<file path="src/rtl/noc_pkg.sv">
// Shared NoC packet widths, field positions and slot state encoding for the
// request/response protocol.
package noc_pkg;

  localparam int unsigned DATA_W = 16;
  localparam int unsigned REQ_W  = 11;
  localparam int unsigned RESP_W = DATA_W + 9;

  localparam int unsigned REQ_VALID    = 0;
  localparam int unsigned REQ_TGT_LO   = 1;
  localparam int unsigned REQ_TGT_HI   = 2;
  localparam int unsigned REQ_SRC_LO   = 3;
  localparam int unsigned REQ_SRC_HI   = 4;
  localparam int unsigned REQ_REGID_LO = 5;
  localparam int unsigned REQ_REGID_HI = 10;

  localparam int unsigned RSP_VALID    = 0;
  localparam int unsigned RSP_DEST_LO  = 1;
  localparam int unsigned RSP_DEST_HI  = 2;
  localparam int unsigned RSP_REGID_LO = 3;
  localparam int unsigned RSP_REGID_HI = 8;
  localparam int unsigned RSP_DATA_LO  = 9;
  localparam int unsigned RSP_DATA_HI  = RESP_W - 1;

  typedef enum logic [1:0] {
    FREE = 2'd0,
    SEND = 2'd1,
    WAIT = 2'd2
  } slot_state_e;

  function automatic logic [REQ_W-1:0] build_req(input logic [5:0] reg_id,
                                                 input logic [1:0] src,
                                                 input logic [1:0] tgt);
    logic [REQ_W-1:0] pkt;
    pkt = '0;
    pkt[REQ_REGID_HI:REQ_REGID_LO] = reg_id;
    pkt[REQ_SRC_HI:REQ_SRC_LO]     = src;
    pkt[REQ_TGT_HI:REQ_TGT_LO]     = tgt;
    pkt[REQ_VALID]                 = 1'b1;
    return pkt;
  endfunction

endpackage

</file>
<file path="src/rtl/requester_if.sv">
// Command, NoC and result signals of the requester grouped into one bundle.
interface requester_if;
  import noc_pkg::*;

  logic              cmd_valid;
  logic              cmd_ready;
  logic [5:0]        cmd_reg_id;
  logic [1:0]        cmd_target;
  logic              full;
  logic              almost_full;
  logic [REQ_W-1:0]  dataOut;
  logic              write;
  logic [RESP_W-1:0] dataIn;
  logic              rsp_valid;
  logic [DATA_W-1:0] rsp_data;
  logic [5:0]        rsp_reg_id;
  logic              rsp_error;

  modport master (
    input  cmd_valid, cmd_reg_id, cmd_target, full, almost_full, dataIn,
    output cmd_ready, dataOut, write, rsp_valid, rsp_data, rsp_reg_id, rsp_error
  );

  modport slave (
    output cmd_valid, cmd_reg_id, cmd_target, full, almost_full, dataIn,
    input  cmd_ready, dataOut, write, rsp_valid, rsp_data, rsp_reg_id, rsp_error
  );

endinterface

</file>
<file path="src/rtl/req_slot.sv">
// One outstanding-request slot: FREE/SEND/WAIT state, response timer and
// retry count.
module req_slot
  import noc_pkg::*;
#(
  parameter int unsigned TIMEOUT   = 255,
  parameter int unsigned MAX_RETRY = 2
) (
  input  logic       clk,
  input  logic       reset,
  input  logic       alloc,
  input  logic [5:0] alloc_reg_id,
  input  logic [1:0] alloc_target,
  input  logic       send_grant,
  input  logic       rsp_hit,
  input  logic       err_grant,
  input  logic [5:0] cmd_reg_id,
  input  logic [5:0] rsp_reg_id,
  output logic       is_free,
  output logic       want_send,
  output logic       match,
  output logic       dup,
  output logic       timeout_err,
  output logic [5:0] reg_id,
  output logic [1:0] target
);

  localparam logic [7:0] TIMEOUT_T = 8'(TIMEOUT);
  localparam logic [1:0] RETRY_T   = 2'(MAX_RETRY);

  slot_state_e state_q, state_d;
  logic [7:0]  timer_q, timer_d;
  logic [1:0]  retry_q, retry_d;
  logic [5:0]  reg_id_q, reg_id_d;
  logic [1:0]  target_q, target_d;
  logic        at_limit;

  assign at_limit = (timer_q == TIMEOUT_T);

  always_ff @(posedge clk) begin
    if (reset) begin
      state_q  <= FREE;
      timer_q  <= '0;
      retry_q  <= '0;
      reg_id_q <= '0;
      target_q <= '0;
    end else begin
      state_q  <= state_d;
      timer_q  <= timer_d;
      retry_q  <= retry_d;
      reg_id_q <= reg_id_d;
      target_q <= target_d;
    end
  end

  always_comb begin
    state_d  = state_q;
    timer_d  = timer_q;
    retry_d  = retry_q;
    reg_id_d = reg_id_q;
    target_d = target_q;
    unique case (state_q)
      FREE: begin
        if (alloc) begin
          state_d  = SEND;
          timer_d  = '0;
          retry_d  = '0;
          reg_id_d = alloc_reg_id;
          target_d = alloc_target;
        end
      end
      SEND: begin
        if (rsp_hit) begin
          state_d = FREE;
        end else if (send_grant) begin
          state_d = WAIT;
          timer_d = '0;
        end
      end
      WAIT: begin
        // An exhausted slot parks at the limit until its error is granted.
        if (rsp_hit) begin
          state_d = FREE;
        end else if (at_limit) begin
          if (retry_q < RETRY_T) begin
            state_d = SEND;
            retry_d = retry_q + 2'd1;
          end else if (err_grant) begin
            state_d = FREE;
          end
        end else begin
          timer_d = timer_q + 8'd1;
        end
      end
      default: state_d = FREE;
    endcase
  end

  assign is_free     = (state_q == FREE);
  assign want_send   = (state_q == SEND);
  assign match       = !is_free && (reg_id_q == rsp_reg_id);
  assign dup         = !is_free && (reg_id_q == cmd_reg_id);
  assign timeout_err = (state_q == WAIT) && at_limit && (retry_q >= RETRY_T);
  assign reg_id      = reg_id_q;
  assign target      = target_q;

endmodule

</file>
<file path="src/rtl/requester.sv">
// NoC initiator: allocates request slots, serialises request packets and
// reports matched responses or timeout errors upstream.
module requester
  import noc_pkg::*;
#(
  parameter int unsigned MAX_OUT   = 4,
  parameter int unsigned TIMEOUT   = 255,
  parameter int unsigned MAX_RETRY = 2
) (
  input  logic         clk,
  input  logic         reset,
  input  logic [1:0]   id,
  requester_if.master  bus,
  output logic [2:0]   outstanding,
  output logic [7:0]   stray_cnt
);

  localparam int unsigned IDX_W = (MAX_OUT > 1) ? $clog2(MAX_OUT) : 1;

  logic [MAX_OUT-1:0] is_free, want_send, match, dup, timeout_err;
  logic [MAX_OUT-1:0] alloc_vec, send_vec, err_vec, hit_vec;
  logic [5:0]         slot_reg_id [MAX_OUT];
  logic [1:0]         slot_target [MAX_OUT];

  logic               rsp_accept, any_hit, blocked, cmd_accept;
  logic               alloc_found, send_found, err_found;
  logic [IDX_W-1:0]   send_idx, err_idx;
  logic [5:0]         rsp_reg;
  logic [2:0]         busy_cnt;

  logic               write_q;
  logic [REQ_W-1:0]   data_out_q;
  logic               rsp_valid_q, rsp_error_q;
  logic [DATA_W-1:0]  rsp_data_q;
  logic [5:0]         rsp_reg_id_q;
  logic [7:0]         stray_q;

  assign rsp_reg    = bus.dataIn[RSP_REGID_HI:RSP_REGID_LO];
  assign rsp_accept = bus.dataIn[RSP_VALID] && (bus.dataIn[RSP_DEST_HI:RSP_DEST_LO] == id);
  assign hit_vec    = match & {MAX_OUT{rsp_accept}};
  assign any_hit    = |hit_vec;
  assign blocked    = (write_q & bus.almost_full) | (~write_q & bus.full);

  assign bus.cmd_ready = (|is_free) && !(|dup);
  assign cmd_accept    = bus.cmd_valid && bus.cmd_ready;

  for (genvar g = 0; g < MAX_OUT; g++) begin : g_slot
    req_slot #(
      .TIMEOUT   (TIMEOUT),
      .MAX_RETRY (MAX_RETRY)
    ) u_slot (
      .clk          (clk),
      .reset        (reset),
      .alloc        (alloc_vec[g]),
      .alloc_reg_id (bus.cmd_reg_id),
      .alloc_target (bus.cmd_target),
      .send_grant   (send_vec[g]),
      .rsp_hit      (hit_vec[g]),
      .err_grant    (err_vec[g]),
      .cmd_reg_id   (bus.cmd_reg_id),
      .rsp_reg_id   (rsp_reg),
      .is_free      (is_free[g]),
      .want_send    (want_send[g]),
      .match        (match[g]),
      .dup          (dup[g]),
      .timeout_err  (timeout_err[g]),
      .reg_id       (slot_reg_id[g]),
      .target       (slot_target[g])
    );
  end

  // Lowest-index priority for allocation, sending and error reporting. A slot
  // being completed by a response this cycle is not a send candidate.
  always_comb begin
    alloc_vec   = '0;
    send_vec    = '0;
    err_vec     = '0;
    alloc_found = 1'b0;
    send_found  = 1'b0;
    err_found   = 1'b0;
    send_idx    = '0;
    err_idx     = '0;
    for (int unsigned i = 0; i < MAX_OUT; i++) begin
      if (!alloc_found && is_free[i]) begin
        alloc_found  = 1'b1;
        alloc_vec[i] = cmd_accept;
      end
      if (!send_found && want_send[i] && !hit_vec[i]) begin
        send_found  = 1'b1;
        send_idx    = IDX_W'(i);
        send_vec[i] = !blocked;
      end
      if (!err_found && timeout_err[i]) begin
        err_found  = 1'b1;
        err_idx    = IDX_W'(i);
        err_vec[i] = !any_hit;
      end
    end
  end

  always_comb begin
    busy_cnt = '0;
    for (int unsigned i = 0; i < MAX_OUT; i++) begin
      if (!is_free[i]) busy_cnt = busy_cnt + 3'd1;
    end
  end

  always_ff @(posedge clk) begin
    if (reset) begin
      write_q      <= 1'b0;
      data_out_q   <= '0;
      rsp_valid_q  <= 1'b0;
      rsp_data_q   <= '0;
      rsp_reg_id_q <= '0;
      rsp_error_q  <= 1'b0;
      stray_q      <= '0;
    end else begin
      write_q <= send_found && !blocked;
      if (send_found && !blocked) begin
        data_out_q <= build_req(slot_reg_id[send_idx], id, slot_target[send_idx]);
      end
      rsp_valid_q <= any_hit || err_found;
      if (any_hit) begin
        rsp_data_q   <= bus.dataIn[RSP_DATA_HI:RSP_DATA_LO];
        rsp_reg_id_q <= rsp_reg;
        rsp_error_q  <= 1'b0;
      end else if (err_found) begin
        rsp_data_q   <= '0;
        rsp_reg_id_q <= slot_reg_id[err_idx];
        rsp_error_q  <= 1'b1;
      end
      if (rsp_accept && !any_hit && (stray_q != 8'hFF)) begin
        stray_q <= stray_q + 8'd1;
      end
    end
  end

  assign bus.write      = write_q;
  assign bus.dataOut    = data_out_q;
  assign bus.rsp_valid  = rsp_valid_q;
  assign bus.rsp_data   = rsp_data_q;
  assign bus.rsp_reg_id = rsp_reg_id_q;
  assign bus.rsp_error  = rsp_error_q;
  assign outstanding    = busy_cnt;
  assign stray_cnt      = stray_q;

endmodule

</file>
<file path="src/flat_wrapper.sv">
// flat-port wrapper written by rule: the top's interface ports become plain ports
module requester_flat import noc_pkg::*;
#(
  parameter int unsigned MAX_OUT   = 4,
  parameter int unsigned TIMEOUT   = 255,
  parameter int unsigned MAX_RETRY = 2
)
  (clk, reset, id, outstanding, stray_cnt, bus_cmd_valid, bus_cmd_reg_id, bus_cmd_target, bus_full, bus_almost_full, bus_dataIn, bus_cmd_ready, bus_dataOut, bus_write, bus_rsp_valid, bus_rsp_data, bus_rsp_reg_id, bus_rsp_error);
  requester_if bus_i ();
  input  logic clk;
  input  logic reset;
  input  logic [1:0] id;
  output logic [2:0] outstanding;
  output logic [7:0] stray_cnt;
  input wire logic [$bits(bus_i.cmd_valid)-1:0] bus_cmd_valid;
  input wire logic [$bits(bus_i.cmd_reg_id)-1:0] bus_cmd_reg_id;
  input wire logic [$bits(bus_i.cmd_target)-1:0] bus_cmd_target;
  input wire logic [$bits(bus_i.full)-1:0] bus_full;
  input wire logic [$bits(bus_i.almost_full)-1:0] bus_almost_full;
  input wire logic [$bits(bus_i.dataIn)-1:0] bus_dataIn;
  output wire logic [$bits(bus_i.cmd_ready)-1:0] bus_cmd_ready;
  output wire logic [$bits(bus_i.dataOut)-1:0] bus_dataOut;
  output wire logic [$bits(bus_i.write)-1:0] bus_write;
  output wire logic [$bits(bus_i.rsp_valid)-1:0] bus_rsp_valid;
  output wire logic [$bits(bus_i.rsp_data)-1:0] bus_rsp_data;
  output wire logic [$bits(bus_i.rsp_reg_id)-1:0] bus_rsp_reg_id;
  output wire logic [$bits(bus_i.rsp_error)-1:0] bus_rsp_error;
  assign bus_i.cmd_valid = bus_cmd_valid;
  assign bus_i.cmd_reg_id = bus_cmd_reg_id;
  assign bus_i.cmd_target = bus_cmd_target;
  assign bus_i.full = bus_full;
  assign bus_i.almost_full = bus_almost_full;
  assign bus_i.dataIn = bus_dataIn;
  assign bus_cmd_ready = bus_i.cmd_ready;
  assign bus_dataOut = bus_i.dataOut;
  assign bus_write = bus_i.write;
  assign bus_rsp_valid = bus_i.rsp_valid;
  assign bus_rsp_data = bus_i.rsp_data;
  assign bus_rsp_reg_id = bus_i.rsp_reg_id;
  assign bus_rsp_error = bus_i.rsp_error;
  requester #(.MAX_OUT(MAX_OUT), .TIMEOUT(TIMEOUT), .MAX_RETRY(MAX_RETRY)) u_core (.clk(clk), .reset(reset), .id(id), .bus(bus_i), .outstanding(outstanding), .stray_cnt(stray_cnt));
endmodule
</file>
<file path="config.mk">
export PLATFORM = ihp-sg13g2
export DESIGN_NAME = requester_flat
export DESIGN_NICKNAME = d
export VERILOG_FILES = /design/src/rtl/noc_pkg.sv /design/src/rtl/requester_if.sv /design/src/rtl/req_slot.sv /design/src/rtl/requester.sv /design/src/flat_wrapper.sv
export SDC_FILE = /design/constraint.sdc
export NUM_CORES = 1
export LEC_CHECK = 0
export ABC_CLOCK_PERIOD_IN_PS = 2580
export BUFFER_PORTS_ARGS = -buffer_cell sg13g2_buf_4
export CORE_UTILIZATION = 60
export CTS_CLUSTER_SIZE = 6
export DETAILED_ROUTE_END_ITERATION = 12
export PLACE_DENSITY = 0.83
export SLEW_MARGIN = 0
export SYNTH_ARGS = -nofsm -noshare
export SYNTH_HDL_FRONTEND = slang
export SYNTH_SLANG_ARGS = --single-unit
</file>
<file path="constraint.sdc">
create_clock -name clk -period 2.58 [get_ports clk]
set_input_delay 0.258 -clock clk [delete_from_list [all_inputs] [get_ports clk]]
set_output_delay 0.258 -clock clk [all_outputs]
set_load 0.02 [all_outputs]
</file>
<file path="ihp-sg13g2_excerpts/config.mk">
# Some lines of ihp-sg13g2/config.mk
# The design's config.mk overrides what is set with ?=.
export DONT_USE_CELLS += \
sg13g2_lgcp_1 \
sg13g2_sighold \
sg13g2_slgcp_1 \
sg13g2_dfrbp_2
export CORE_MARGIN ?= 17.5
export PLACE_DENSITY ?= 0.65
export MIN_ROUTING_LAYER    ?= Metal2
export MAX_ROUTING_LAYER    ?= Metal5
</file>
<file path="ihp-sg13g2_excerpts/tech.lef">
# Some lines of ihp-sg13g2/lef/sg13g2_tech.lef
LAYER Metal1
  TYPE ROUTING ;
  DIRECTION HORIZONTAL ;
  PITCH 0.42 ;
  WIDTH 0.16 ;
END Metal1
LAYER Metal2
  TYPE ROUTING ;
  DIRECTION VERTICAL ;
  PITCH 0.48 ;
  WIDTH 0.20 ;
END Metal2
LAYER Metal3
  TYPE ROUTING ;
  DIRECTION HORIZONTAL ;
  PITCH 0.42 ;
  WIDTH 0.20 ;
END Metal3
LAYER Metal4
  TYPE ROUTING ;
  DIRECTION VERTICAL ;
  PITCH 0.48 ;
  WIDTH 0.20 ;
END Metal4
LAYER Metal5
  TYPE ROUTING ;
  DIRECTION HORIZONTAL ;
  PITCH 0.42 ;
  WIDTH 0.20 ;
END Metal5
# Some lines of ihp-sg13g2/lef/sg13g2_stdcell.lef
SITE CoreSite
  CLASS CORE ;
  SIZE 0.48 BY 3.78 ;
END CoreSite
</file>
<file path="ihp-sg13g2_excerpts/setRC.tcl">
# Some lines of ihp-sg13g2/setRC.tcl
# kohm/um and pF/um, for estimates until the routed wires are extracted.
set_layer_rc -layer Metal2 -resistance 2.53519E-03 -capacitance 1.69121E-04
set_layer_rc -layer Metal3 -resistance 1.54329E-03 -capacitance 1.82832E-04
set_layer_rc -layer Metal4 -resistance 6.31424E-04 -capacitance 1.66454E-04
set_layer_rc -layer Metal5 -resistance 6.84051E-04 -capacitance 8.57431E-05
set_wire_rc -signal -resistance 2.07259E-03 -capacitance 1.73072E-04
set_wire_rc -clock -resistance 2.48603E-03 -capacitance 1.44812E-04
</file>
<file path="ihp-sg13g2_excerpts/cells.lib">
/* Parts of the Liberty data used for synthesis and timing (excerpt, values as in the source).
   Cells: for some kinds of gate, the type with the most total area after synthesis of the first
   run. It also covers part of the worst setup path after layout of the first run. Some of that
   path's arcs have their delay table, with only the index points near the path's slews and loads.
   Where several tables fit an arc's edges, the slowest sets its delay; tables that set no delay on
   this path are left out. Everything else is left out. */
/* ihp-sg13g2/lib/sg13g2_stdcell_typ_1p20V_25C.lib */
library (sg13g2_stdcell_typ_1p20V_25C) {
  delay_model : table_lookup;
  capacitive_load_unit (1,pf);
  leakage_power_unit : "1pW";
  time_unit : "1ns";
  voltage_unit : "1V";
  input_threshold_pct_fall : 50;
  input_threshold_pct_rise : 50;
  nom_temperature : 25;
  nom_voltage : 1.2;
  output_threshold_pct_fall : 50;
  output_threshold_pct_rise : 50;
  slew_lower_threshold_pct_fall : 20;
  slew_lower_threshold_pct_rise : 20;
  slew_upper_threshold_pct_fall : 80;
  slew_upper_threshold_pct_rise : 80;
  operating_conditions (sg13g2_stdcell_typ_1p20V_25C) {
    process : 1;
    temperature : 25;
    voltage : 1.2;
  }
  lu_table_template (TIMING_DELAY_7x7ds1) {
    variable_1 : input_net_transition;
    variable_2 : total_output_net_capacitance;
  }
  cell (sg13g2_a221oi_1) {
    area : 14.5152;
    pin (Y) {
      direction : "output";
      function : "!((A1*A2)+(B1*B2)+C1)";
      timing () {
        related_pin : "C1";
        timing_sense : negative_unate;
        timing_type : combinational;
        when : "(!A1 * !A2 * B1 * !B2)";
        cell_fall (TIMING_DELAY_7x7ds1) {
          index_1 ("0.0186, 0.0966, 0.174, 0.3294");
          index_2 ("0.001, 0.0234");
          values ( \
            "0.0251661, 0.0766591", \
            "0.0502462, 0.123242", \
            "0.0637931, 0.158347", \
            "0.0815354, 0.211204" \
          );
        }
      }
    }
    pin (A1) {
      direction : "input";
      capacitance : 0.00296655;
    }
    pin (A2) {
      direction : "input";
      capacitance : 0.00300247;
    }
    pin (B1) {
      direction : "input";
      capacitance : 0.00292453;
    }
    pin (B2) {
      direction : "input";
      capacitance : 0.00302059;
    }
    pin (C1) {
      direction : "input";
      capacitance : 0.0028559;
    }
  }
  cell (sg13g2_and4_2) {
    area : 16.3296;
    pin (X) {
      direction : "output";
      function : "(A*B*C*D)";
      timing () {
        related_pin : "C";
        timing_sense : positive_unate;
        timing_type : combinational;
        cell_rise (TIMING_DELAY_7x7ds1) {
          index_1 ("0.0966, 0.174, 0.3294");
          index_2 ("0.001, 0.0468, 0.078");
          values ( \
            "0.193103, 0.292539, 0.340481", \
            "0.216531, 0.317117, 0.364783", \
            "0.254728, 0.358528, 0.406767" \
          );
        }
      }
    }
    pin (A) {
      direction : "input";
      capacitance : 0.00237367;
    }
    pin (B) {
      direction : "input";
      capacitance : 0.00249258;
    }
    pin (C) {
      direction : "input";
      capacitance : 0.00249039;
    }
    pin (D) {
      direction : "input";
      capacitance : 0.0024971;
    }
  }
  cell (sg13g2_dfrbpq_1) {
    area : 48.9888;
    cell_leakage_power : 510.516;
    pin (Q) {
      direction : "output";
      function : "IQ";
    }
    pin (CLK) {
      direction : "input";
      capacitance : 0.00276968;
    }
    pin (D) {
      direction : "input";
      capacitance : 0.00141962;
    }
    pin (RESET_B) {
      direction : "input";
      capacitance : 0.00508666;
    }
    ff (IQ,IQN) {
      clear : "RESET_B'";
      clocked_on : "CLK";
      next_state : "D";
    }
  }
  cell (sg13g2_mux2_1) {
    area : 18.144;
    cell_leakage_power : 246.339;
    pin (X) {
      direction : "output";
      function : "(!S*A0)+(S*A1)";
    }
    pin (A0) {
      direction : "input";
      capacitance : 0.00278055;
    }
    pin (A1) {
      direction : "input";
      capacitance : 0.00288461;
    }
    pin (S) {
      direction : "input";
      capacitance : 0.00505031;
    }
  }
  cell (sg13g2_nand2_1) {
    area : 7.2576;
    cell_leakage_power : 81.2456;
    pin (Y) {
      direction : "output";
      function : "!(A*B)";
    }
    pin (A) {
      direction : "input";
      capacitance : 0.00288593;
    }
    pin (B) {
      direction : "input";
      capacitance : 0.00297812;
    }
  }
  cell (sg13g2_nand4_1) {
    area : 10.8864;
    pin (Y) {
      direction : "output";
      function : "!(A*B*C*D)";
      timing () {
        related_pin : "D";
        timing_sense : negative_unate;
        timing_type : combinational;
        cell_fall (TIMING_DELAY_7x7ds1) {
          index_1 ("0.0186, 0.0966");
          index_2 ("0.001, 0.0234");
          values ( \
            "0.0829563, 0.26089", \
            "0.108794, 0.289985" \
          );
        }
      }
    }
    pin (A) {
      direction : "input";
      capacitance : 0.00287103;
    }
    pin (B) {
      direction : "input";
      capacitance : 0.00301034;
    }
    pin (C) {
      direction : "input";
      capacitance : 0.00302907;
    }
    pin (D) {
      direction : "input";
      capacitance : 0.00299934;
    }
  }
  cell (sg13g2_o21ai_1) {
    area : 9.072;
    pin (Y) {
      direction : "output";
      function : "!((A1+A2)*B1)";
      timing () {
        related_pin : "A2";
        timing_sense : negative_unate;
        timing_type : combinational;
        cell_rise (TIMING_DELAY_7x7ds1) {
          index_1 ("0.0186, 0.0966");
          index_2 ("0.0234, 0.039");
          values ( \
            "0.216364, 0.323736", \
            "0.251992, 0.359716" \
          );
        }
      }
    }
    pin (A1) {
      direction : "input";
      capacitance : 0.00337155;
    }
    pin (A2) {
      direction : "input";
      capacitance : 0.0033406;
    }
    pin (B1) {
      direction : "input";
      capacitance : 0.00320963;
    }
  }
}
</file>
Yosys cells after proc, flatten, opt, wreduce, memory -nomap -nowiden
Cells that the tools add are included.

word-level totals
  register bits = 124
  latch bits = 0
  RAM bits = 0
  memory bits (read-only) = 0
  bits of input ports = 40
  output and inout bits = 48
  memories kept = 0

cells by class
  $add $sub $neg = 12
  multiply operators = 0
  divide/modulo/power cells = 0
  $lt $le $gt $ge = 10
  equal/unequal tests = 62
  shift-type cells = 0
  mux-type cells = 122
  bitwise logic cells = 7
  reductions and logical operators = 89

operators by type and width
  kind                   number
  $mux W8                20
  $mux W2                50
  $pmux W8 S3            4
  $ne A2 B2 Y1 const B   28
  $eq A6 B6 Y1           8
  $add A8 B1 Y8 const B  5
  $mux W6                6
  $logic_and A1 B1 Y1    35
  $eq A8 B8 Y1 const B   4
  $mux W16               2
  $mux W1                26
  $bmux W6 S2            2
  $ne A3 B2 Y1 const B   8
  $pmux W2 S3            4
  $reduce_and A6 Y1      4
  $logic_not A1 Y1       20
  $reduce_and A5 Y1      4
  $ne A4 B3 Y1 const B   4
  $pmux W2 S2            4
  $reduce_and A4 Y1      4
  $reduce_bool A3 Y1     4
  $reduce_or A4 Y1       3
  $reduce_bool A2 Y1     5
  $mux W3                3
  20 further kinds       45

Logic depth before layout (Yosys ltp)
Gate-level depths: netlist of the first run.

  word-level depth = 23
  mapped depth = 13
  gate-level depth less buffers = 8

Modules after synthesis
A second synthesis of the first run with hierarchy kept.

unflattened totals
  cells, all modules = 974
  area total of the unflattened synthesis = 14,217.5 sq um

modules (own cells, without submodules)
  module                                  times used  cells an instance  area each (sq um)  sequential area each (sq um)
  requester                               1           356                5,069.4            2,155.5
  req_slot (u_core.g_slot[2].u_slot ...)  2           157                2,331.5            979.8
  req_slot (u_core.g_slot[1].u_slot)      1           154                2,269.8            979.8
  req_slot (u_core.g_slot[0].u_slot)      1           150                2,215.3            979.8

Least setup slack after synthesis of the first run
Ideal clock, no wire load.

  path type = input -> register
  from = input port bus_dataIn[6]
  to = register u_core.data_out_q[4], in the netlist u_core.bus.dataOut[4]
  arrival = 1,595 ps
  required time = 2,463 ps
  path slack = 868 ps
  stages = 12
  path buffers = 4
  path through = buf_8 > xnor2_1 > nand4_1 > or3_1 > buf_4 > a22oi_1 > buf_4 > nand2_2 > o21ai_1 > buf_8 > mux2_1 > and2_1

between the ends
  longest elaborated chain between the ends = 19
  elaborated cells on any way between the ends = 28
  those cells by class = eq/ne (4); mux (4); bitwise (1); reduce/logical (19)

ends and longest elaborated chain
  item                              RTL line            RTL
  start: declaration                flat_wrapper.sv:20  input wire logic [$bits(bus_i.dataIn)-1:0] bus_dataIn;
  $eq A6 B6 Y1                      req_slot.sv:101     assign match = !is_free && (reg_id_q == rsp_reg_id);
  $logic_and A1 B1 Y1               req_slot.sv:101
  $and A4 B4 Y4 *                   requester.sv:40     assign hit_vec = match & {MAX_OUT{rsp_accept}};
  $logic_not A1 Y1                  requester.sv:88     if (!send_found && want_send[i] && !hit_vec[i]) begin
  $logic_and A1 B1 Y1               requester.sv:88
  $mux W1                           requester.sv:88
  $logic_not A1 Y1                  requester.sv:88
  $logic_and A1 B1 Y1 (2 in a row)  requester.sv:88
  $mux W1                           requester.sv:88
  $logic_not A1 Y1                  requester.sv:88
  $logic_and A1 B1 Y1 (2 in a row)  requester.sv:88
  $mux W1                           requester.sv:88
  $logic_not A1 Y1                  requester.sv:88
  $logic_and A1 B1 Y1 (2 in a row)  requester.sv:88
  $mux W1 *                         requester.sv:88
  $logic_and A1 B1 Y1 *             requester.sv:119    if (send_found && !blocked) begin
  end signal: assignment            requester.sv:120    data_out_q <= build_req(slot_reg_id[send_idx], id, slot_target[send_idx]);
  end: declaration                  requester.sv:32     logic [REQ_W-1:0] data_out_q;

Mark *: on every way between the ends. The rest lies on a longest branch, timed or not.
A chain may end at the register's enable or synchronous reset.

Final worst setup path of the first run
  from = register u_core.g_slot[1].u_slot.reg_id_q[1]
  to = register u_core.data_out_q[8], in the netlist u_core.bus.dataOut[8]

between the ends
  longest elaborated chain between the ends = 18
  elaborated cells on any way between the ends = 22
  those cells by class = eq/ne (1); mux (9); bitwise (2); reduce/logical (10)

ends and longest elaborated chain
  item                                        RTL line          RTL
  start: declaration                          req_slot.sv:34    logic [5:0] reg_id_q, reg_id_d;
  start signal: assignment                    req_slot.sv:51    reg_id_q <= reg_id_d;
  $eq A6 B6 Y1 *                              req_slot.sv:101
  $logic_and A1 B1 Y1 *                       req_slot.sv:101
  $and A4 B4 Y4 *                             requester.sv:40
  $logic_not A1 Y1 *                          requester.sv:88
  $logic_and A1 B1 Y1 *                       requester.sv:88
  $mux W1                                     requester.sv:88
  $logic_not A1 Y1                            requester.sv:88
  $logic_and A1 B1 Y1 (2 in a row)            requester.sv:88
  $mux W1                                     requester.sv:88
  $logic_not A1 Y1                            requester.sv:88
  $logic_and A1 B1 Y1 (2 in a row)            requester.sv:88
  $mux W2                                     requester.sv:88
  $not A2 Y3 (not written as such)            requester.sv:120
  $bmux W6 S2                                 requester.sv:120
  $mux W6 (not written as such) (2 in a row)  requester.sv:120

Mark *: on every way between the ends. The rest lies on a longest branch, timed or not. The select of a mux whose other input is x is not followed.

Use of the excerpt's cells after synthesis of the first run
cells by type
  cell type                      number  total area (sq um)
  dfrbpq_1                       124     6,074.6
  mux2_1                         41      743.9
  nand2_1                        98      711.2
  o21ai_1                        49      444.5
  a221oi_1                       28      406.4
  nand4_1                        23      250.4
  and4_2                         1       16.3
  types not in the excerpt (32)  527     5,591.5
  total                          891     14,238.9

Cell delays on the worst setup path of the routed design of the first run
With extracted wires. A load is pins plus wire; the timer also models wire resistance, so a delay can differ from the table's value at that load.

launch
  path type = register -> register
  clock arrival at the launching flip-flop = 0.3650 ns

arc by arc
  cell type  pins      transitions   input wire delay (ns)  slew at the input (ns)  load (pF)  arc delay (ns)  output arrival (ns)
  dfrbpq_1   CLK -> Q  rise -> rise  0.0000                 0.0228                  0.0439     0.2802          0.6452
  xnor2_1    A -> Y    rise -> rise  0.0008                 0.1826                  0.0139     0.1859          0.8319
  and4_2     C -> X    rise -> rise  0.0002                 0.1510                  0.0087     0.2264          1.0585
  nand4_1    D -> Y    rise -> fall  0.0001                 0.0530                  0.0198     0.2445          1.3031
  a22oi_1    B2 -> Y   fall -> rise  0.0002                 0.2535                  0.0289     0.3146          1.6179
  nand2_2    B -> Y    rise -> fall  0.0004                 0.2837                  0.0080     0.1062          1.7245
  o21ai_1    A2 -> Y   fall -> rise  0.0000                 0.0648                  0.0276     0.2664          1.9910
  buf_1      A -> X    rise -> rise  0.0006                 0.2960                  0.0271     0.2059          2.1974
  a221oi_1   C1 -> Y   rise -> fall  0.0005                 0.1179                  0.0067     0.0741          2.2720
  a221oi_1   B2 -> Y   fall -> rise  0.0001                 0.1097                  0.0048     0.1744          2.4464

end of the path
  arrival = 2.4465 ns
  required time = 2.7959 ns
  path slack = 0.3494 ns

==> results of run 1 <==
==> kinds of logic (layout without fill, tap and decap cells) <==
kind of cell,Yosys count,after routing,share of synthesized area
AND/OR/NAND/NOR,376,376,0.2373
AO/OA/AOI/OAI,164,164,0.1183
flip-flops,124,124,0.4266
buffers and inverters,124,213,0.1021
XOR/XNOR,59,59,0.06014
multiplexers,43,43,0.05505
other,1,124,0.0005097
==> power groups by stage <==
stage          Sequential (mW)  Clock, mW  Combinational [mW]
2_1_floorplan             2.75          0               0.398
3_3_place_gp              2.76          0               0.478
3_5_place_dp              2.76          0               0.485
4_1_cts                   2.74       2.58               0.490
5_1_grt                   2.74       2.69               0.541
6_report                  2.74       2.56               0.495
==> cell type report <==
cell class / instances / area (um^2)
tie: 124 / 899.9
clock inverter: 4 / 21.77
timing repair buffer: 131 / 1591
inverter: 29 / 168.7
fill: 1071 / 6260
clock buffer: 49 / 1504
sequential: 124 / 6075
multi-input combinational: 642 / 6704
==> layout by cell type (no fill, tap or decap), types with 2 or more instances in the layout <==
cell,Yosys,routed
buf_16,3,16
nor4_1,17,17
nand3b_1,8,8
inv_4,2,2
nor3_2,7,7
nand4_1,23,23
xor2_1,22,22
tiehi,1,124
dfrbpq_1,124,124
a221oi_1,28,28
and2_1,42,42
a21oi_2,2,2
or2_1,5,5
a21oi_1,69,69
nor3_1,22,22
mux2_1,41,41
buf_8,24,33
nand2b_1,19,19
a22oi_1,13,13
or4_1,2,2
nand2_1,98,98
buf_4,7,87
inv_1,27,31
xnor2_1,37,37
o21ai_1,49,49
buf_2,21,5
and3_1,7,7
nor2b_1,18,18
and4_1,7,7
mux2_2,2,2
or3_1,4,4
a21o_1,3,3
nor2_1,66,66
nand3_1,27,27
buf_1,40,39
==> state kept, by name (all words and copies together), names as in the netlist <==
register and cells:
u_core.bus.rsp_reg_id 6, u_core.g_slot.u_slot.timer_q 32, u_core.g_slot.u_slot.retry_q 8, u_core.bus.rsp_data 16, u_core.stray_cnt 8, u_core.bus.write 1, u_core.bus.dataOut 11, u_core.bus.rsp_valid 1
u_core.g_slot.u_slot.reg_id 24, u_core.bus.rsp_error 1, u_core.g_slot.u_slot.state_q 8, u_core.g_slot.u_slot.target 8
==> metal layers <==
layer   share of wire  routed length (um)
Metal3           0.41               11560
Metal5         0.0014                  38
Metal2           0.54               15060
Metal4          0.046                1274
==> worst paths after layout <==
path                                  to  slack [ns]                              start
hold reg to reg   u_core.bus.rsp_data[3]        0.29             u_core.bus.rsp_data[3]
setup reg to reg   u_core.bus.dataOut[8]        0.35  u_core.g_slot[1].u_slot.reg_id[1]
setup / recovery   u_core.bus.dataOut[8]        0.35  u_core.g_slot[1].u_slot.reg_id[1]
hold / removal    u_core.bus.rsp_data[3]        0.06                     bus_dataIn[12]
==> per-stage QoR <==
| step | instance area (um^2) | setup slack [ns] | cells | power [mW] |
|---|---|---|---|---|
| finish | 16960 | 0.3494 | 1103 | 5.795 |
| global placement | 15440 | 0.3467 | 1050 | 3.233 |
| CTS | 16960 | 0.3334 | 1103 | 5.809 |
| detailed placement | 15440 | 0.3245 | 1050 | 3.243 |
| global route | 16960 | 0.1187 | 1103 | 5.970 |
| floorplan | 15130 | 0.8683 | 1014 | 3.146 |
==> worst reg2reg max path: stages, from the launching register on <==
cell      delay (ns)
dfrbpq_1        0.28
xnor2_1         0.19
and4_2          0.23
nand4_1         0.24
a22oi_1         0.31
nand2_2         0.11
o21ai_1         0.27
buf_1           0.21
a221oi_1        0.07
a221oi_1        0.17
==> flow_summary.toml, run 1 <==
[status]
status = "complete, but fails checks"
violations = "fanout limit"

[timing]
fin_skew_ns = 0.005020
holdWs_ns = 0.06489
setup_viol = 0
rsz0062_at_grt = "false"
setup_tns_ns = 0
fin_crit_ns = 2.231
hold_viol = 0
clock.fmax_ghz = 0.4483
slew_viol_final = 0
slew-limit-headroom = 0.8349
worst_pin_slew_ns = 0.4140
finalCritPeriodShare = 0.8646
drv_fanout = 1

[synthesis]
synthDistinctLibCells = 39
synth_top_flop_cell = "dfrbpq_1"
synth_common_cells = "124 x dfrbpq_1, 98 x nand2_1, 69 x a21oi_1"
synth.yosys.seq_area_share = 0.4266
synth_top_area_frac = 0.4266
ys_ff_latch = 124
yosysMostFrequentCell = "dfrbpq_1"
synthCells = 891
synth_area_leader_cell = "dfrbpq_1"
synth.area.top_cells = "dfrbpq_1 43%, mux2_1 5.2%, nand2_1 5.0%"
netlist_area_um2 = 14240
syn_avg_cell_area_um2 = 15.98
yosys_warnings = 1

[global_route]
antenna_found_initial = 0
grt.metal3_usage = 0.1544
globalRouteTotalUtil = 0.1061
grt_pass1_vias = 6655
grt_pass1_wl_um = 44390
grt_max_degree = 17
grt.busiest_layer = "Metal2"
gr-usage-metal2 = 0.2844
grt.metal4_usage = 0.0004996
overflow = 0

[clock_network]
clockRootBuffer = "buf_8"
cts_tree = "built"
clk_path_buf_depth = 3
cts_setup_buffers = 0
cts_sinks = 124
clk_pin_slew_ns = 0.02
clk_latency_ns = 0.37
numCtsBuffers = 49
htreeDepth = 5
cts_resized = 0
ctsHoldBuffers = 0

[floorplanning]
start_util = 0.6131
die_y_um = 189.1
dieWidth_um = 189.1
coreArea_um2 = 23220
fp.dieArea_um2 = 35740
ioPinCount = 88
nWellTaps = 0
rows = 40

[power]
p_sw_mw = 1.051
internal_power_mw = 4.744
p_sw_frac = 0.1814
pwr-share-clk = 0.442
leakage_nw = 500.7
combPwrFrac = 0.085
powerDensity_nw_per_um2 = 341.6
p_seq_frac = 0.473
ir_drop_mv = 6.827

[finish]
drive_above_1_share = 0.1432
diodes = 0
final_nets = 1141
fin_util = 0.7305
synthToLayoutAreaGrowth_pct = 19.14

[setup_path]
slowest_delay_ns = 0.31
cp_cell_sequence = "xnor2_1 > and4_2 > nand4_1 > a22oi_1 > nand2_2 > o21ai_1 > buf_1 > a221oi_1 > a221oi_1"
crit_buf_inv = 1
cp-start-kind = "register"
crit_path_end_kind = "register"
critPathRequiredTime_ns = 2.80
cp.arrival_ns = 2.45
critPathSlowestCell = "a22oi_1"
critPathMaxFanout = 6
critPathTopFamily = "compound AO/OA/AOI/OAI gates"
cp_num_cells = 9
reg2regPathDepth = 9
criticalPathCategory = "register to register"
crit_top_cell = "a221oi_1"

[drt]
wire_per_inst_um = 25.33
initialDrtViolationCount = 510
wirelength_um = 27940
drcViolationCount = 0
drtPass1Iterations = 5
antenna_left = 0
vias = 6744
drt-vias-per-instance = 6.114

[flow_run]
max_cap_violations = 0

[place]
gp_congestion = 0.5152
dp_hpwl_um = 20990
port_buffers = 87

[worst_hold_path]
hold_path_depth = 3
hold_class = "primary input to register"
(Power assumes the default switching activity.)
==> run 2, diff against run 1 <==
--- a/config.mk
+++ b/config.mk
@@ -14,4 +14,5 @@
 export SLEW_MARGIN = 0
 export SYNTH_ARGS = -nofsm -noshare
 export SYNTH_HDL_FRONTEND = slang
+export SYNTH_HIERARCHICAL = 1
 export SYNTH_SLANG_ARGS = --single-unit
==> flow_summary.toml, run 2 <==
[global_route]
globalRouteTotalUtil = 0.1202
antenna_found_initial = 0
overflow = 0
grt_pass1_vias = 7712
grt_max_degree = 17
grt_pass1_wl_um = 50190

[synthesis]
synthDistinctLibCells = 37
yosys_warnings = 8
synth_top_flop_cell = "dfrbpq_1"
synth_area_leader_cell = "dfrbpq_1"
synthCells = 974
synth.yosys.seq_area_share = 0.4273
synth_common_cells = "124 x dfrbpq_1, 115 x nand2_1, 101 x a21oi_1"
yosysMostFrequentCell = "dfrbpq_1"
netlist_area_um2 = 14220
ys_ff_latch = 124
synth_top_area_frac = 0.4273
synth.area.top_cells = "dfrbpq_1 43%, a21oi_1 6.4%, nand2_1 5.9%"
syn_avg_cell_area_um2 = 14.60

[setup_path]
timing.reg2reg.setup_slack_ns = 0.27
cp-start-kind = "register"
critPathTopFamily = "simple AND/OR/NAND/NOR gates"
cp.arrival_ns = 2.53
cp_cell_sequence = "xnor2_1 > nand4_1 > nor4_1 > and2_1 > nand3_1 > a22oi_1 > nor2b_2 > and3_1 > nand3b_1 > a21oi_1 > o21ai_1 > a221oi_1"
slowest_delay_ns = 0.29
critPathMaxFanout = 5
critPathRequiredTime_ns = 2.80
critPathSlowestCell = "dfrbpq_1"
criticalPathCategory = "register to register"
crit_path_end_kind = "register"
crit_buf_inv = 0

[flow_run]
max_cap_violations = 0

[power]
power_mw = 6.987
ir_drop_mv = 4.467
powerDensity_nw_per_um2 = 390.1
leakage_nw = 448.2

[clock_network]
numCtsBuffers = 49
htreeDepth = 5
clockRootBuffer = "buf_8"
ctsHoldBuffers = 0
clk_path_buf_depth = 3
cts_tree = "built"
clk_pin_slew_ns = 0.02
clk_latency_ns = 0.39
cts_setup_buffers = 0
cts_resized = 0
cts_sinks = 124

[timing]
clock.fmax_ghz = 0.4326
holdWs_ns = 0.04760
fin_crit_ns = 2.311
setup_tns_ns = 0
finalCritPeriodShare = 0.8959
slew-limit-headroom = 0.7797
slew_viol_final = 0
setup_viol = 0
drv_fanout = 1
hold_viol = 0
fin_skew_ns = 0.02694
rsz0062_at_grt = "false"
worst_pin_slew_ns = 0.5523

[finish]
synthToLayoutAreaGrowth_pct = 25.97
multi_input_area_um2 = 7321
layout_common_cells = "124 x dfrbpq_1, 124 x tiehi, 115 x nand2_1"
fillCellCount = 1020
final_nets = 1285
register_area_um2 = 6075
top_register = "u_core/g_slot.u_slot/timer_q"
drive_above_1_share = 0.1315
largest_reg_flops = 32
diodes = 0
fin_util = 0.7712

[drt]
wire_per_inst_um = 25.47
vias = 7759
wirelength_um = 31770
initialDrtViolationCount = 584
antenna_left = 0
drt-vias-per-instance = 6.222
drcViolationCount = 0
drtPass1Iterations = 4

[status]
status = "complete, but fails checks"
violations = "fanout limit"

[floorplanning]
start_util = 0.6122
coreArea_um2 = 23220
rows = 40
nWellTaps = 0
dieWidth_um = 188.9
fp.dieArea_um2 = 35700
ioPinCount = 88
die_y_um = 188.9

[place]
dp_hpwl_um = 24140
port_buffers = 87
gp_congestion = 0.5942

[worst_hold_path]
hold_class = "primary input to register"
## run 2: cell count changes in the layout (fill, tap and decap cells not counted), sizes merged, moves of 17 or more
| cell | change |
|---|---|
| a21oi | +30 |
| a21o | +25 |
| nand2 | +27 |
| and2 | -17 |
| mux2 | -33 |
| inv | +54 |
| nand3 | +21 |
## run 2: per-layer routing
layer	routed length, um	GRT usage	up-vias	part of all wire
Metal5	96	0	-	0.0030
Metal4	1574	0.002623	14	0.050
Metal3	14550	0.1932	311	0.46
Metal2	15540	0.2965	3517	0.49
Metal1	-	-	3917	-
## run 2: final timing paths
kind,from,to,cells after the start
min,bus_dataIn[23],u_core/bus.rsp_data[14],3
max,u_core/g_slot[0].u_slot/reg_id[0],u_core/g_slot[2].u_slot/timer_q[3],12
min reg2reg,u_core/bus.dataOut[0],u_core/bus.dataOut[0],2
max reg2reg,u_core/g_slot[0].u_slot/reg_id[0],u_core/g_slot[2].u_slot/timer_q[3],12
## run 2: power by group
| part | total, mW | switching, mW | internal (mW) |
|---|---|---|---|
| Sequential | 3.00 | 0.136 | 2.86 |
| Clock | 2.59 | 0.747 | 1.84 |
| Combinational | 1.40 | 0.853 | 0.552 |
| Total | 6.99 | 1.74 | 5.25 |
## run 2: per-stage QoR
stage	worst slack, ns	area, um^2	cells
after floorplan	0.5896	15080	1093
after global placement	0.4279	16380	1194
after detailed placement	0.3136	16380	1194
after CTS	0.3234	17910	1247
after global routing	0.04886	17910	1247
final	0.2685	17910	1247
## run 2: layout make-up
cell class                      instances  share of cell area
Multi-Input combinational cell        726              0.4088
Sequential cell                       124              0.3392
Timing Repair Buffer                  137             0.09087
Clock buffer                           49             0.08398
Tie cell                              124             0.05025
Inverter                               83             0.02573
Clock inverter                          4            0.001216
## run 2: cells by family after synthesis
| kind of cell | after synthesis | share of synthesized area |
|---|---|---|
| and+or+nand+nor | 426 | 0.2717 |
| muxes | 10 | 0.01276 |
| other | 5 | 0.002552 |
| xor gates and xnor gates | 59 | 0.06024 |
| DFF | 124 | 0.4273 |
| AOI/OAI and AO/OA | 231 | 0.1702 |
| buffers and inverters | 119 | 0.05526 |
## run 2: worst reg2reg max path, stage delays in order, from the launching register on
cell	delay, ns
dfrbpq_1	0.29
xnor2_1	0.14
nand4_1	0.13
nor4_1	0.20
and2_1	0.14
nand3_1	0.15
a22oi_1	0.21
nor2b_2	0.18
and3_1	0.17
nand3b_1	0.13
a21oi_1	0.17
o21ai_1	0.11
a221oi_1	0.15
==> run 3, diff against run 2 <==
--- a/config.mk
+++ b/config.mk
@@ -11,6 +11,7 @@
 export CTS_CLUSTER_SIZE = 6
 export DETAILED_ROUTE_END_ITERATION = 12
 export PLACE_DENSITY = 0.83
+export REMOVE_ABC_BUFFERS = 1
 export SLEW_MARGIN = 0
 export SYNTH_ARGS = -nofsm -noshare
 export SYNTH_HDL_FRONTEND = slang
==> flow_summary.toml, run 3 (same netlist as run 2, synthesis figures left out) <==
[floorplanning]
die_y_um = 188.9
nWellTaps = 0
dieWidth_um = 188.9
start_util = 0.6122
ioPinCount = 88
coreArea_um2 = 23220
fp.dieArea_um2 = 35700
rows = 40

[clock_network]
cts_tree = "built"
clk_latency_ns = 0.38
clk_pin_slew_ns = 0.03
cts_sinks = 124
clockRootBuffer = "buf_8"
numCtsBuffers = 49
htreeDepth = 5
cts_resized = 0
clk_path_buf_depth = 3

[global_route]
antenna_found_initial = 0
overflow = 0
grt_pass1_vias = 7650
globalRouteTotalUtil = 0.1210
grt_max_degree = 17
grt_pass1_wl_um = 50800

[timing]
worst_slack_ns = 0.2128
slew-limit-headroom = 0.8200
holdWs_ns = 0.05537
drv_fanout = 1
rsz0062_at_grt = "false"
clock.fmax_ghz = 0.4224
fin_skew_ns = 0.02399
fin_crit_ns = 2.367
finalCritPeriodShare = 0.9175
hold_viol = 0
worst_pin_slew_ns = 0.4512
setup_tns_ns = 0
slew_viol_final = 0
setup_viol = 0

[setup_path]
r2r_end = "u_core/g_slot[2].u_slot/timer_q[4]"
critPathMaxFanout = 8
cp.arrival_ns = 2.59
timing.reg2reg.setup_slack_ns = 0.21
critPathRequiredTime_ns = 2.80
crit_path_end_kind = "register"
cp-start-kind = "register"
critPathLaunch = "u_core/g_slot[1].u_slot/state_q[0]"
reg2reg_from = "u_core/g_slot[1].u_slot/state_q[0]"
criticalPathCategory = "register to register"
worstSetupEndpoint = "u_core/g_slot[2].u_slot/timer_q[4]"
reg2regPathDepth = 12

[drt]
drtPass1Iterations = 4
initialDrtViolationCount = 670
drcViolationCount = 0
drt-vias-per-instance = 6.291
wire_per_inst_um = 26.01
antenna_left = 0
wirelength_um = 32590
vias = 7883

[power]
powerDensity_nw_per_um2 = 389.5
power_mw = 7.011
ir_drop_mv = 24.23
leakage_nw = 445.5

[finish]
diodes = 0
synthToLayoutAreaGrowth_pct = 26.59
drive_above_1_share = 0.1309
top_register = "u_core/g_slot.u_slot/timer_q"
final_nets = 1291
largest_reg_flops = 32
layout_common_cells = "124 x dfrbpq_1, 124 x tiehi, 115 x nand2_1"

[place]
place_ws_ns = 0.2931
port_buffers = 87
gp_congestion = 0.5220
dp_hpwl_um = 24180

[status]
violations = "fanout limit"
status = "complete, but fails checks"

[flow_run]
max_cap_violations = 0

[worst_hold_path]
hold_class = "primary input to register"
hold_path_depth = 3
==> run 3: cell type report <==
class / instances / area [um^2]
inverter: 83 / 460.9
clock inverter: 4 / 21.77
clock buffer: 49 / 1504
timing repair buffer: 143 / 1716
sequential: 124 / 6075
tie: 124 / 899.9
multi-input combinational: 726 / 7321
fill: 1004 / 5225
==> run 3: metrics by stage <==
step | area (um^2) | utilization | std cells
floorplan | 14760 | - | 1057
global placement | 16390 | 0.7058 | 1195
detailed placement | 16390 | 0.7058 | 1195
CTS | 17920 | 0.7715 | 1248
global route | 18000 | 0.7750 | 1253
finish | 18000 | 0.7750 | 1253
==> run 3: power by group <==
group | total [mW] | switching [mW] | internal (mW)
combinational | 1.44 | 0.880 | 0.556
clock | 2.58 | 0.738 | 1.84
sequential | 3.00 | 0.137 | 2.86
total | 7.01 | 1.76 | 5.25
==> run 3: what timing repair did <==
action                    CTS  global route
setup buffers               0             0
hold buffers                0             5
hold endpoints to repair    0             5
==> run 3: worst min-delay path by stage <==
stage / from / end / slack (ns)
floorplan: u_core/g_slot[0].u_slot/target[0] / u_core/g_slot[0].u_slot/target[0] / 0.27
CTS: bus_dataIn[11] / u_core/bus.rsp_data[2] / 0.03
global placement: u_core/g_slot[0].u_slot/target[1] / u_core/g_slot[0].u_slot/target[1] / 0.29
global route: bus_dataIn[24] / u_core/bus.rsp_data[15] / 0.0007
finish: bus_dataIn[9] / u_core/bus.rsp_data[0] / 0.06
detailed placement: u_core/g_slot[0].u_slot/target[0] / u_core/g_slot[0].u_slot/target[0] / 0.29
==> run 3: worst max-delay path, cell delays in order, from the launching register on <==
cell	delay (ns)
dfrbpq_1	0.24
inv_1	0.08
nand2_1	0.13
nand4_1	0.11
nor4_1	0.33
nand4_1	0.23
a22oi_1	0.21
nor2b_2	0.17
and3_1	0.16
nand3b_1	0.11
a21oi_1	0.17
o21ai_1	0.11
a221oi_1	0.16
==> run 3: routing by layer <==
metal   part of all wire  wire length (um)  vias up  GRT usage
Metal3              0.43             14050      280     0.1858
Metal1                 -                 -     3934          -
Metal2              0.52             16900     3656     0.3078
Metal4             0.046              1512       13   0.004247
Metal5            0.0038               125        -          0
